[src/rtl/dmem_load_align_pkg.sv]
// ---------------------------------------------------------------------------
// dmem_load_align_pkg
// Shared CPU definitions for the data-memory load path:
//   - FSM state encoding of the load aligner (IDLE, READ, DATA, DONE, ERR)
//   - access size codes (BYTE / HALF / WORD)
//   - big-endian byte-lane offsets and byte-enable masks. The store-side
//     address/enable block uses the same masks, so loads and stores agree
//     on which lane an address offset selects.
//   - sizeCode(): turns the Do_Byte / Do_Half decode into a size code
// ---------------------------------------------------------------------------
package dmem_load_align_pkg;

  localparam logic [2:0] ST_IDLE = 3'd0;
  localparam logic [2:0] ST_READ = 3'd1;
  localparam logic [2:0] ST_DATA = 3'd2;
  localparam logic [2:0] ST_DONE = 3'd3;
  localparam logic [2:0] ST_ERR  = 3'd4;

  localparam logic [1:0] SIZE_BYTE = 2'd0;
  localparam logic [1:0] SIZE_HALF = 2'd1;
  localparam logic [1:0] SIZE_WORD = 2'd2;

  // Address offset -> byte lane, big-endian (offset 0 is the top byte)
  localparam logic [1:0] LANE_OFS_31_24 = 2'd0;
  localparam logic [1:0] LANE_OFS_23_16 = 2'd1;
  localparam logic [1:0] LANE_OFS_15_8  = 2'd2;
  localparam logic [1:0] LANE_OFS_7_0   = 2'd3;

  // Byte-enable masks matching the lane offsets above
  localparam logic [3:0] BYTE_EN_LANE0 = 4'b1000;
  localparam logic [3:0] BYTE_EN_LANE1 = 4'b0100;
  localparam logic [3:0] BYTE_EN_LANE2 = 4'b0010;
  localparam logic [3:0] BYTE_EN_LANE3 = 4'b0001;
  localparam logic [3:0] HALF_EN_HI    = 4'b1100;
  localparam logic [3:0] HALF_EN_LO    = 4'b0011;
  localparam logic [3:0] WORD_EN       = 4'b1111;

  // Byte takes priority, so Do_Byte and Do_Half both set is a byte access
  function automatic logic [1:0] sizeCode(input logic doByte, input logic doHalf);
    if (doByte) begin
      return SIZE_BYTE;
    end else if (doHalf) begin
      return SIZE_HALF;
    end else begin
      return SIZE_WORD;
    end
  endfunction

endpackage

[src/rtl/dmem_load_align_extract.sv]
// ---------------------------------------------------------------------------
// load_extract
// Combinational lane select and sign/zero extension of a loaded word.
// Ports:
//   word   [31:0] in  : raw word read from data memory
//   offset [1:0]  in  : byte offset of the load inside the word
//   size   [1:0]  in  : SIZE_BYTE / SIZE_HALF / SIZE_WORD
//   sign          in  : 1 = sign-extend, 0 = zero-extend (ignored for words)
//   result [31:0] out : aligned, extended load value
// ---------------------------------------------------------------------------
module load_extract
  import dmem_load_align_pkg::*;
(
  input  logic [31:0] word,
  input  logic [1:0]  offset,
  input  logic [1:0]  size,
  input  logic        sign,
  output logic [31:0] result
);

  logic [7:0]  w_byte;
  logic [15:0] w_half;

  // Pick the addressed byte and halfword out of the big-endian word, then
  // widen according to the access size. Halfwords only look at offset[1],
  // so an odd halfword offset naturally rounds down to the even lane.
  always_comb begin
    w_byte = word[7:0];
    case (offset)
      LANE_OFS_31_24: w_byte = word[31:24];
      LANE_OFS_23_16: w_byte = word[23:16];
      LANE_OFS_15_8:  w_byte = word[15:8];
      LANE_OFS_7_0:   w_byte = word[7:0];
      default:        w_byte = word[7:0];
    endcase

    w_half = offset[1] ? word[15:0] : word[31:16];

    result = word;
    case (size)
      SIZE_BYTE: result = {{24{sign & w_byte[7]}}, w_byte};
      SIZE_HALF: result = {{16{sign & w_half[15]}}, w_half};
      default:   result = word;
    endcase
  end

endmodule

[src/rtl/dmem_load_align.sv]
// ---------------------------------------------------------------------------
// dmem_load_align
// Load sequencer between the CPU and data memory: presents the word
// address, waits one cycle for the read data, extracts/extends the
// addressed byte/halfword/word and pulses load_valid.
// Sequence: IDLE -> READ -> DATA -> DONE -> IDLE (request-to-valid = 3).
// Ports:
//   clock, resetn (async, active-low)
//   load_req, Do_Byte, Do_Half, Sign_Ext, Address_in[31:0] : request side
//   mem_rdata[31:0] in / Address_out[31:0] out             : memory side
//   load_busy, load_valid, load_data[31:0], misalign       : status/result
// Configuration:
//   DMEM_LOAD_MISALIGN_TRAP_EN : when defined, a halfword at an odd offset
//   or a word at a nonzero offset goes IDLE -> ERR -> IDLE and pulses
//   misalign instead of loading. When undefined there is no ERR state,
//   misalign stays 0 and every load completes.
// ---------------------------------------------------------------------------
module dmem_load_align
  import dmem_load_align_pkg::*;
(
  input  logic        clock,
  input  logic        resetn,
  input  logic        load_req,
  input  logic        Do_Byte,
  input  logic        Do_Half,
  input  logic        Sign_Ext,
  input  logic [31:0] Address_in,
  input  logic [31:0] mem_rdata,
  output logic [31:0] Address_out,
  output logic        load_busy,
  output logic        load_valid,
  output logic [31:0] load_data,
  output logic        misalign
);

  logic [2:0]  r_state;
  logic [31:0] r_addrOut;
  logic [1:0]  r_offset;
  logic [1:0]  r_size;
  logic        r_sign;
  logic [31:0] r_loadData;
  logic        r_loadValid;
  logic        r_misalign;

  logic [1:0]  w_reqSize;
  logic [31:0] w_extracted;

  assign w_reqSize = sizeCode(Do_Byte, Do_Half);

`ifdef DMEM_LOAD_MISALIGN_TRAP_EN
  logic w_reqMisaligned;

  // A halfword must sit on an even offset and a word on offset zero
  assign w_reqMisaligned = ((w_reqSize == SIZE_HALF) && Address_in[0]) ||
                           ((w_reqSize == SIZE_WORD) && (Address_in[1:0] != 2'b00));
`endif

  // The extractor works on the latched request; its result is only
  // captured while the FSM sits in DATA, when mem_rdata is valid.
  load_extract u_extract (
    .word   (mem_rdata),
    .offset (r_offset),
    .size   (r_size),
    .sign   (r_sign),
    .result (w_extracted)
  );

  // Main load FSM. load_valid and misalign are registered pulses that are
  // cleared every cycle and set only on the transition into DONE / ERR, so
  // each lasts exactly one cycle. Requests are only looked at in IDLE,
  // which is what drops load_req while busy without queuing it.
  always_ff @(posedge clock or negedge resetn) begin
    if (!resetn) begin
      r_state     <= ST_IDLE;
      r_addrOut   <= 32'h0;
      r_offset    <= 2'b00;
      r_size      <= SIZE_WORD;
      r_sign      <= 1'b0;
      r_loadData  <= 32'h0;
      r_loadValid <= 1'b0;
      r_misalign  <= 1'b0;
    end else begin
      r_loadValid <= 1'b0;
      r_misalign  <= 1'b0;
      case (r_state)
        ST_IDLE: begin
          if (load_req) begin
            r_offset <= Address_in[1:0];
            r_size   <= w_reqSize;
            r_sign   <= Sign_Ext;
`ifdef DMEM_LOAD_MISALIGN_TRAP_EN
            if (w_reqMisaligned) begin
              r_misalign <= 1'b1;
              r_state    <= ST_ERR;
            end else begin
              r_addrOut <= {Address_in[31:2], 2'b00};
              r_state   <= ST_READ;
            end
`else
            r_addrOut <= {Address_in[31:2], 2'b00};
            r_state   <= ST_READ;
`endif
          end
        end
        ST_READ: begin
          r_state <= ST_DATA;
        end
        ST_DATA: begin
          r_loadData  <= w_extracted;
          r_loadValid <= 1'b1;
          r_state     <= ST_DONE;
        end
        ST_DONE: begin
          r_state <= ST_IDLE;
        end
`ifdef DMEM_LOAD_MISALIGN_TRAP_EN
        ST_ERR: begin
          r_state <= ST_IDLE;
        end
`endif
        default: begin
          r_state <= ST_IDLE;
        end
      endcase
    end
  end

  assign Address_out = r_addrOut;
  assign load_busy   = (r_state != ST_IDLE);
  assign load_valid  = r_loadValid;
  assign load_data   = r_loadData;
  assign misalign    = r_misalign;

endmodule

[config.mk]
export PLATFORM = ihp-sg13g2
export DESIGN_NAME = dmem_load_align
export DESIGN_NICKNAME = d
export VERILOG_FILES = /design/src/rtl/dmem_load_align_pkg.sv /design/src/rtl/dmem_load_align_extract.sv /design/src/rtl/dmem_load_align.sv
export SDC_FILE = /design/constraint.sdc
export NUM_CORES = 1
export LEC_CHECK = 0
export CAP_MARGIN = 5
export CORE_ASPECT_RATIO = 1.4
export CORE_UTILIZATION = 66
export CTS_CLUSTER_SIZE = 6
export DETAILED_ROUTE_END_ITERATION = 6
export DONT_BUFFER_PORTS = 1
export GPL_TIMING_DRIVEN = 0
export HOLD_SLACK_MARGIN = 0.08
export PLACE_DENSITY_LB_ADDON = 0.08
export SLEW_MARGIN = 20
export SYNTH_ARGS = -nofsm -noshare
export SYNTH_HDL_FRONTEND = slang
export SYNTH_SLANG_ARGS = --single-unit
[constraint.sdc]
create_clock -name clock -period 1.4 [get_ports clock]
set_input_delay 0 -clock clock [delete_from_list [all_inputs] [get_ports clock]]
set_output_delay 0 -clock clock [all_outputs]
set_load 0.005 [all_outputs]
==> results of run 1 <==
## sequential cells by signal, indices dropped and copies added, names as in the netlist
| register | cells |
|---|---|
| r_sign | 1 |
| r_state | 2 |
| r_offset | 2 |
| load_data | 32 |
| load_valid | 1 |
| r_size | 2 |
| Address_out | 30 |
## final cells by class
class	instances	area, µm²	area share, %
clock inverters	10	54.4	0.662
flip-flops and latches	70	3430	41.8
tie cells	3	21.8	0.265
clock buffers	17	392	4.77
multi-input cells	190	2320	28.2
inverters	46	250	3.05
plain buffers	31	308	3.75
repair buffers	99	1440	17.5
## tightest hold or removal path, stage by stage
cell and delay [ns]:
mux2_1 0.10, nand2_1 0.12, and4_1 0.19, a221oi_1 0.03
## logic make-up after synthesis
logic type	synth area share, %
compound gates	17.5
xor+xnor	0.230
buf+inv	8.85
flops	54.3
mux	10.3
other cells	0.115
simple gates	8.62
## synthesized netlist by cell type
master	instances	share of area (%)
dfrbpq_1	70	54
inv_1	46	4.0
mux2_1	36	10
a221oi_1	32	7.4
a21oi_1	25	3.6
o21ai_1	24	3.4
nand2_1	18	2.1
buf_1	17	2.0
a22oi_1	16	2.7
and4_1	16	3.7
nand2b_1	11	1.6
buf_4	8	1.8
buf_2	5	0.72
and2_1	3	0.43
a21o_1	2	0.40
nand3_1	2	0.29
or2_1	2	0.29
buf_8	1	0.37
nor2b_1	1	0.14
nor3_1	1	0.14
tielo	1	0.11
xor2_1	1	0.23
## power groups by stage
stage / clock (mW) / combinational, mW / sequential, mW
6_report: 1.46 / 2.88 / 4.65
5_1_grt: 1.57 / 3.17 / 4.76
4_1_cts: 1.44 / 2.68 / 4.64
3_5_place_dp: 0 / 2.47 / 4.66
3_3_place_gp: 0 / 2.26 / 4.65
2_1_floorplan: 0 / 1.91 / 4.45
## how the worst max path moves through the flow
stage                             endpoint  slack, ns  cells after the start
6_report          load_data[6]$_DFFE_PN0P_       0.07                      6
3_3_place_gp      load_data[7]$_DFFE_PN0P_       0.34                      5
4_1_cts          load_data[29]$_DFFE_PN0P_      0.007                      9
2_1_floorplan    load_data[31]$_DFFE_PN0P_       0.44                      7
3_5_place_dp   Address_out[12]$_DFFE_PN0P_      -0.03                      7
5_1_grt           load_data[6]$_DFFE_PN0P_      0.007                      6
## per-stage QoR
stage | util (%) | setup WS [ns] | area (µm²)
after CTS | 87.4 | 0.00713 | 8130
after detailed placement | 69.9 | -0.0272 | 6500
after floorplan | - | 0.442 | 6330
after global routing | 88.3 | 0.00692 | 8220
after global placement | 68.0 | 0.335 | 6330
final | 88.3 | 0.0658 | 8220
## metal layers
metal | track usage [%] | vias to the layer above
Metal3 | 17.4 | 204
Metal1 | - | 1513
Metal5 | 0 | -
Metal4 | 0.250 | 0
Metal2 | 38.2 | 1520
## repair_timing
item,CTS,global route
setup endpoints to repair,21,34
hold buffers,72,2
endpoints found under the hold margin,138,70
gates resized for setup,3,10
==> metrics, run 1 <==
outcome=finished, violations left; failing checks=fanout limit; cells on worst reg2reg path=6; dpl hpwl=10.5 mm; worst-margin pin slew=between 0.2 and 0.25 ns; num rows=30; Final nets=528; share of cells above drive strength 1=9.66%; nature of the critical path endpoint=flop; Metal2 Wirelength=8.95 mm; max-fanout violation count=2; sw power=approximately 2.6 mW; Worst-path clk slew=0.03 ns; largest net degree at the start of global routing=71; Yosys warning total=1; Flop pwr share=51.8%; most frequent cells in the layout=73 x dlygate4sd3_1, 68 x dfrbpq_1, 56 x inv_1; CP Buf/Inv Count=2; Iter 0 DRT Violations=~280; Placed Instances=364; Setup Buffers After CTS=0; worst vdd ir=11.2 mV; Cell Int Power=around 6.4 mW; Synth Cell Area=approximately 6300 µm²; Area growth syn-to-layout=30.1%; Metal4 wire length=about 1.3 mm; synth unique cells=22; syn_area_per_cell=18.7 µm²; flops & latches, synth=70; Sum Neg Setup Slack=0 ns; R2R Setup Slk=0.07 ns; DR WL/cell=around 36 µm; Vias=between 3000 and 4000; CTS tree=built; IO Count=137; fin crit period=about 1.3 ns; antenna-violating nets left=0; crit share post-route=between 90% and 100%; GRT overflow=0; switching power share of the total=28.4%; Max Cap Viol=0; CORE AREA=between 9000 and 10000 µm²; Arr. time, crit path=1.54 ns; fin cells=approximately 470; # setup viols final=0; Clock Tree Buf Depth=2; Slew HR=90.6%; Setup CP Type=reg2reg; FMAX=approximately 750 MHz; Setup Skew=0.00745 ns; Crit path largest cell delay=0.42 ns; Top delay family on crit path=buffers and inverters; CTS Buf Count=17; Die Y-Extent=151 µm; initial antenna violation count=0; critical hold path startpoint=mem_rdata[15]; DRC viols=0; Metal3 WL=6.54 mm; Starting Density=67.9%; Logic pwr share=approximately 32%; end of the worst hold path=load_data[16]$_DFFE_PN0P_; tapcell count=0; cells after synthesis=338; vias in the first global route=3147; all-layer global routing usage=a little over an eighth; Seq/Total Area, Yosys=54.3%; IO Port Bufs=0; Detailed Route WL=16.7 mm; Crit-path slowest cell=dlygate4sd3_1; P_leak=between 150 and 200 nW; worst-case hold slack=0.143 ns; DR vias/cell=between 6 and 7; die area=17700 µm²; RSZ-0062 raised after global routing=no; Worst-Skew Late Latency=0.33 ns; crit-path cells=and2_1 -> and2_1 -> buf_1 -> a221oi_1 -> dlygate4sd3_1 -> a22oi_1; Critical Path Source Type=flop; max-slew violations=0; Hold Crit Depth=4; first-pass GRT wire length=roughly 25 mm; DRT Pass-1 Iters=4; crit path launch=r_size[1]$_DFFE_PN1P_; Crit path top cell by count=and2_1; RR Startpoint=r_size[1]$_DFFE_PN1P_; RR Endpoint=load_data[6]$_DFFE_PN0P_; diode count=0; Fin. Hold Viols=0; pwr dens=1090 nW/µm²; clock sinks=70; CTS root buffer=buf_4; Layout fillers=261; Hold Crit Class=in2reg; Max FO, Critical Path=8; H-tree levels=4; die width=118 µm; routability congestion estimate=approximately 0.55; DR top layer=Metal4; commonest non-fill, non-tap cell in the layout=dlygate4sd3_1; Clk network pwr share=between 10% and 20%; Final Power=8.98 mW; CP required=1.61 ns
Note: power is estimated with default switching activity, not from simulation.
==> run 2, diff against run 1 <==
--- a/config.mk
+++ b/config.mk
@@ -14,6 +14,7 @@
 export GPL_TIMING_DRIVEN = 0
 export HOLD_SLACK_MARGIN = 0.08
 export PLACE_DENSITY_LB_ADDON = 0.08
+export SETUP_SLACK_MARGIN = 0.3
 export SLEW_MARGIN = 20
 export SYNTH_ARGS = -nofsm -noshare
 export SYNTH_HDL_FRONTEND = slang
==> run 2 against run 1 <==
The run ends with hold timing, fanout limit unresolved. Critical endpoint is now load_data[30]$_DFFE_PN0P_. Routed wire length rose by 25%. Combinational power rose by 31%. Worst hold slack got worse by 0.38 ns. Clock-buffer cell count did not move. Fmax rose by 4.7%. Global-route usage rose by 0.46 points. Critical path type unchanged. Core utilization rose by 6.5 points. Final cell count rose by 4.1%. Register-to-register slack improved by 0.06 ns. Non-clock buffer count rose by 19.
==> metrics, run 2 (synthesized netlist as in run 1, its figures left out) <==
outcome=finished, violations left; failing checks=hold timing, fanout limit; CTS root buffer=buf_4; Slew HR=91.3% (+0.73 points); Flop pwr share=47.2% (-4.6 points); routability congestion estimate=0.546 (unchanged); # setup viols final=0 (unchanged); FMAX=785 MHz (+4.7%); nature of the critical path endpoint=flop; clock sinks=70 (unchanged); most frequent cells in the layout=71 x dlygate4sd3_1, 66 x dfrbpq_1, 55 x inv_1; diode count=0 (unchanged); share of cells above drive strength 1=13.0% (+3.3 points); Metal4 wire length=3.01 mm (+140%); Cell Int Power=6.95 mW (+8.1%); CP required=1.59 ns (-0.02 ns); cells on worst reg2reg path=6 (unchanged); Final nets=547 (+3.6%); tapcell count=0 (unchanged); DP Area=6500 µm² (unchanged); worst vdd ir=15.8 mV (+41%); setup ws final=0.126 ns (+0.0599 ns); Arr. time, crit path=1.46 ns (-0.08 ns); CTS tree=built; Max Cap Viol=0 (unchanged); Logic pwr share=37.6% (+5.6 points); max-fanout violation count=1 (-1); Fin. Hold Viols=70 (+70); Placed Instances=364 (unchanged); initial antenna violation count=0 (unchanged); Clock Tree Buf Depth=2 (unchanged); IO Port Bufs=0 (unchanged); Vias=3834 (+18%); Final Power=10.0 mW (+11%); DRC viols=0 (unchanged); commonest non-fill, non-tap cell in the layout=dlygate4sd3_1; sw power=3.05 mW (+20%); Layout fillers=142 (-46%); pwr dens=1130 nW/µm² (+3.7%); Starting Density=67.9% (unchanged); Critical Path Source Type=flop; Die Y-Extent=151 µm (unchanged); Design Area, Final=8830 µm² (+7.4%); fin cells=485 (+4.1%); Metal3 WL=7.71 mm (+18%); DR vias/cell=7.91 (+14%); all-layer global routing usage=13.6% (+0.46 points); DRT Pass-1 Iters=5 (+1); GRT overflow=0 (unchanged); switching power share of the total=30.5% (+2.1 points); Hold Crit Class=in2async; num rows=30 (unchanged); Sum Neg Setup Slack=0 ns (unchanged); R2R Setup Slk=0.13 ns (+0.06 ns); Detailed Route WL=20.9 mm (+25%); RSZ-0062 raised after global routing=yes; max reg flops=32 (unchanged); final core utilization=94.8% (+6.5 points); worst-margin pin slew=0.218 ns (-0.0183 ns); RR Endpoint=load_data[30]$_DFFE_PN0P_; crit share post-route=91.0% (-4.3 points); max-slew violations=0 (unchanged); P_leak=146 nW (-4.3%); RR Startpoint=r_size[1]$_DFFE_PN1P_; CTS Buf Count=17 (unchanged); Setup Skew=0.00753 ns (+0.0000779 ns); Metal2 Wirelength=10.1 mm (+13%); H-tree levels=4 (unchanged); Clk network pwr share=15.2% (-1.0 points); Max FO, Critical Path=8 (unchanged); IO Count=137 (unchanged); die width=118 µm (unchanged); Worst-path clk slew=0.04 ns (about the same); first-pass GRT wire length=25.7 mm (+3.5%); CORE AREA=9310 µm² (unchanged); dpl ws=-0.0272 ns (unchanged); crit path launch=r_size[1]$_DFFE_PN1P_; dpl hpwl=10.5 mm (unchanged); fin crit period=1.27 ns (-0.0599 ns); antenna-violating nets left=0 (unchanged); Worst-Skew Late Latency=0.34 ns (about the same); DR WL/cell=43.1 µm (+20%); largest net degree at the start of global routing=71 (unchanged); Setup CP Type=reg2reg; vias in the first global route=3333 (+5.9%); worst-case hold slack=-0.238 ns (-0.380 ns); Iter 0 DRT Violations=551 (+99%); die area=17700 µm² (unchanged); Area growth syn-to-layout=39.8%
-- run 2: changes by cell type in the layout (fill, tap and decap cells not counted), sizes merged --
cell         previous run  this run
dlygate4sd3            73        71
buf                    74        95
-- run 2: cell type report --
type                            count  area (µm²)  area share [%]
Sequential cell                    70        3440            38.9
Multi-Input combinational cell    190        2340            26.5
Inverter                           46         252            2.86
Buffer                             31         483            5.47
Clock buffer                       17         392            4.44
Tie cell                            3        21.8           0.247
Clock inverter                     10        54.4           0.617
Timing Repair Buffer              118        1850            21.0
-- run 2: worst max-delay path by stage --
stage,to,slack [ns]
final,load_data[30]$_DFFE_PN0P_,0.13
after global routing,load_data[30]$_DFFE_PN0P_,0.06
after CTS,load_data[29]$_DFFE_PN0P_,0.30
after detailed placement,Address_out[12]$_DFFE_PN0P_,-0.03
after global placement,load_data[7]$_DFFE_PN0P_,0.34
after floorplan,load_data[31]$_DFFE_PN0P_,0.44
-- run 2: metal layers --
metal,vias up,part of all wire [%],track usage [%]
Metal2,1831,48,39.2
Metal5,-,0.31,0
Metal1,1556,-,-
Metal3,432,37,17.7
Metal4,15,14,0.944
-- run 2: worst max-delay path: stages (launching register included) --
cell	delay, ns
dfrbpq_2	0.23
inv_2	0.11
buf_1	0.13
buf_1	0.20
a21oi_1	0.20
and4_1	0.16
a221oi_1	0.10
-- run 2: repair_timing --
item,CTS,global route
resized for setup,41,33
hold buffers,69,2
endpoints found under the setup margin,57,54
endpoints found under the hold margin,138,71
cloned,0,0
setup buffers,10,12
pin swaps,3,11
-- run 2: power by group through the flow --
stage | Combinational, mW | Clock, mW | Sequential, mW
2_1_floorplan | 1.91 | 0 | 4.45
3_3_place_gp | 2.26 | 0 | 4.65
3_5_place_dp | 2.47 | 0 | 4.66
4_1_cts | 2.98 | 1.44 | 4.65
5_1_grt | 4.02 | 1.62 | 4.81
6_report | 3.77 | 1.52 | 4.72
==> run 3, diff against run 2 <==
--- a/config.mk
+++ b/config.mk
@@ -7,15 +7,17 @@
 export LEC_CHECK = 0
 export CAP_MARGIN = 5
 export CORE_ASPECT_RATIO = 1.4
-export CORE_UTILIZATION = 66
+export CORE_UTILIZATION = 67
 export CTS_CLUSTER_SIZE = 6
 export DETAILED_ROUTE_END_ITERATION = 6
 export DONT_BUFFER_PORTS = 1
 export GPL_TIMING_DRIVEN = 0
-export HOLD_SLACK_MARGIN = 0.08
+export HOLD_SLACK_MARGIN = 0.02
 export PLACE_DENSITY_LB_ADDON = 0.08
+export REMOVE_ABC_BUFFERS = 1
 export SETUP_SLACK_MARGIN = 0.3
 export SLEW_MARGIN = 20
 export SYNTH_ARGS = -nofsm -noshare
 export SYNTH_HDL_FRONTEND = slang
+export SYNTH_HIERARCHICAL = 1
 export SYNTH_SLANG_ARGS = --single-unit
==> run 3 against run 2 <==
The run still ends with hold timing, fanout limit unresolved. Cell area decreased by 7.1%. Fmax increased by 12%. Via count decreased by 29%. Non-clock buffer count decreased by 39. Core utilization decreased by 6.8 points. Power decreased by 9.9%. Sequential cell count unchanged. Sequential power decreased by 4%. Clock-buffer cell count unchanged. Die area decreased by 0.16%. Worst hold slack improved by 0.0065 ns. Combinational power decreased by 19%. Critical path type unchanged.
==> metrics, run 3 <==
outcome=finished, violations left; failing checks=hold timing, fanout limit; Yosys warning total=4 (+3); RSZ-0062 raised after global routing=yes; diode count=0 (unchanged); Hold Crit Class=in2async; Final nets=457 (-16%); crit share post-route=81.6% (-9.4 points); Simple-Gate Fraction of Synth Area=6.95% (-1.7 points); most frequent cells in the layout=73 x dlygate4sd3_1, 69 x mux2_1, 66 x dfrbpq_1; largest net degree at the start of global routing=71 (unchanged); cells on worst reg2reg path=7 (+1); all-layer global routing usage=11.1% (-2.5 points); max reg flops=32 (unchanged); Crit-path slowest cell=mux4_1; crit-path cells=buf_8 -> mux4_1 -> and3_2 -> buf_8 -> buf_8 -> a21o_1 -> mux2_1; CTS root buffer=buf_4; GRT overflow=0 (unchanged); Crit path top cell by count=buf_8; Synth Cell Area=6400 µm² (+1.3%); Top FF cell, synth=dfrbpq_1; setup ws final=0.258 ns (+0.132 ns); commonest cells in the netlist=70 x dfrbpq_1, 69 x mux2_1, 22 x a21o_1; final core utilization=88.1% (-6.8 points); die width=118 µm (about the same); end point of the critical path=load_data[30]$_DFFE_PN0P_; RR Startpoint=r_offset[1]$_DFFE_PN0P_; clock sinks=70 (unchanged); Worst-Skew Late Latency=0.33 ns (about the same); CP Buf/Inv Count=3 (unchanged); dpl hpwl=9.21 mm (-13%); routability congestion estimate=0.554 (+1.5%); flops & latches, synth=70 (unchanged); Sum Neg Setup Slack=0 ns (unchanged); Critical Path Source Type=flop; RR Endpoint=load_data[30]$_DFFE_PN0P_; R2R Setup Slk=0.26 ns (+0.13 ns); multiplexer share of the synthesized area=22.3% (+12 points); DR WL/cell=36.2 µm (-16%); Final Power=9.02 mW (-9.9%); complex-gate fraction of the synthesized area=9.32% (-8.2 points); crit path launch=r_offset[1]$_DFFE_PN0P_; Area contributors post-synth=dfrbpq_1 54%, mux2_1 20%, a21o_1 4.4%; Setup Skew=0.00631 ns (-0.00123 ns); commonest non-fill, non-tap cell in the layout=dlygate4sd3_1; tapcell count=0 (unchanged); H-tree levels=4 (unchanged); Seq/Total Area, Yosys=53.6% (-0.69 points); fin crit period=1.14 ns (-0.132 ns); initial antenna violation count=0 (unchanged); main combinational cell family by area after synthesis=multiplexers; Iter 0 DRT Violations=274 (-50%); worst-case hold slack=-0.231 ns (+0.00654 ns); CP required=1.61 ns (+0.02 ns); Slew HR=90.7% (-0.66 points); dpl ws=-0.137 ns (-0.110 ns); DRT Pass-1 Iters=4 (-1); Worst-path clk slew=0.03 ns (about the same); Clock Tree Buf Depth=2 (unchanged); CTS Buf Count=17 (unchanged); max-fanout violation count=1 (unchanged); Area growth syn-to-layout=28.1%; Design Area, Final=8200 µm² (-7.1%); die area=17700 µm² (-0.16%); P_leak=166 nW (+14%); CTS tree=built; synth unique cells=29 (+32%); Top delay family on crit path=multiplexers; first-pass GRT wire length=20.8 mm (-19%); nature of the critical path endpoint=flop; Starting Density=68.7% (+0.88 points); num rows=30 (unchanged); pwr dens=1100 nW/µm² (-2.9%); # setup viols final=0 (unchanged); Max Cap Viol=0 (unchanged); max-slew violations=0 (unchanged); worst vdd ir=14.1 mV (-11%); vias in the first global route=2695 (-19%); CORE AREA=9310 µm² (unchanged); fin cells=395 (-19%); Arr. time, crit path=1.35 ns (-0.11 ns); cells after synthesis=277 (-18%); Die Y-Extent=151 µm (about the same); Detailed Route WL=14.3 mm (-32%); worst-margin pin slew=0.234 ns (+0.0165 ns); syn_area_per_cell=23.1 µm² (+24%); Vias=2738 (-29%); share of cells above drive strength 1=16.7% (+3.7 points); Critical Path Stages=7 (+1); Crit path largest cell delay=0.22 ns (about the same); XOR/XNOR Fraction of Synth Area=0.227% (-0.0029 points); FMAX=876 MHz (+12%); IO Port Bufs=0 (unchanged); antenna-violating nets left=0 (unchanged); most common cell in the netlist=dfrbpq_1; DRC viols=0 (unchanged); DR vias/cell=6.93 (-12%); DP Area=6150 µm² (-5.4%); Max FO, Critical Path=4 (-4); Placed Instances=283 (-22%); IO Count=137 (unchanged); Setup CP Type=reg2reg; cell taking the most area after synthesis=dfrbpq_1; Fin. Hold Viols=70 (unchanged); share of Yosys cell area claimed by the top area cell type=53.6% (-0.69 points)
-- run 3: changes by cell type in the layout (fill, tap and decap cells not counted), sizes merged, moves of 3 or more --
| cell | before | now |
|---|---|---|
| a21o | 2 | 22 |
| a21oi | 25 | 9 |
| a221oi | 32 | 0 |
| and4 | 16 | 0 |
| buf | 95 | 54 |
| inv | 56 | 16 |
| mux2 | 36 | 74 |
| nand2 | 18 | 9 |
| nor2 | 0 | 5 |
| nor2b | 1 | 4 |
| nor3 | 1 | 8 |
| nor4 | 0 | 7 |
| o21ai | 24 | 8 |
-- run 3: layout make-up --
type                    count  area, µm²
clock buffers              17        392
inverters                   6       36.3
flip-flops and latches     70       3440
multi-input cells         179       2510
clock inverters            10       54.4
fillers                   237       1110
tie cells                   3       21.8
repair buffers            110       1750
-- run 3: report_power, final --
group,switching [mW],total [mW],internal (mW)
clock,0.548,1.43,0.881
combinational,1.17,3.04,1.86
sequential,0.476,4.55,4.08
-- run 3: timing repair --
action | 4_1_cts | 5_1_grt
hold buffers | 69 | 4
resized for setup | 42 | 13
hold endpoints to repair | 138 | 74
pin swaps | 5 | 2
endpoints found under the setup margin | 63 | 51
setup buffers | 10 | 2
-- run 3: worst min-delay path by stage --
stage	startpoint	end	slack, ns
after floorplan	resetn	Address_out[10]$_DFFE_PN0P_	0.1
after global placement	resetn	Address_out[6]$_DFFE_PN0P_	0.12
after detailed placement	resetn	Address_out[7]$_DFFE_PN0P_	0.12
after CTS	resetn	Address_out[7]$_DFFE_PN0P_	-0.22
after global routing	resetn	Address_out[6]$_DFFE_PN0P_	-0.25
final	resetn	Address_out[6]$_DFFE_PN0P_	-0.23
-- run 3: routing by layer --
metal	routed length (µm)	track usage, %	vias up
Metal1	-	-	1283
Metal4	1380	0.805	0
Metal2	7320	30.6	1254
Metal5	0	0	-
Metal3	5610	15.5	201
-- run 3: cells by family (layout without fill, tap and decap cells) --
group,Yosys count,count (layout)
multiplexers,76,76
AO/OA/AOI/OAI,54,54
other,1,3
XOR/XNOR,1,1
flip-flops,70,70
AND/OR/NAND/NOR,48,48
buffers and inverters,27,143
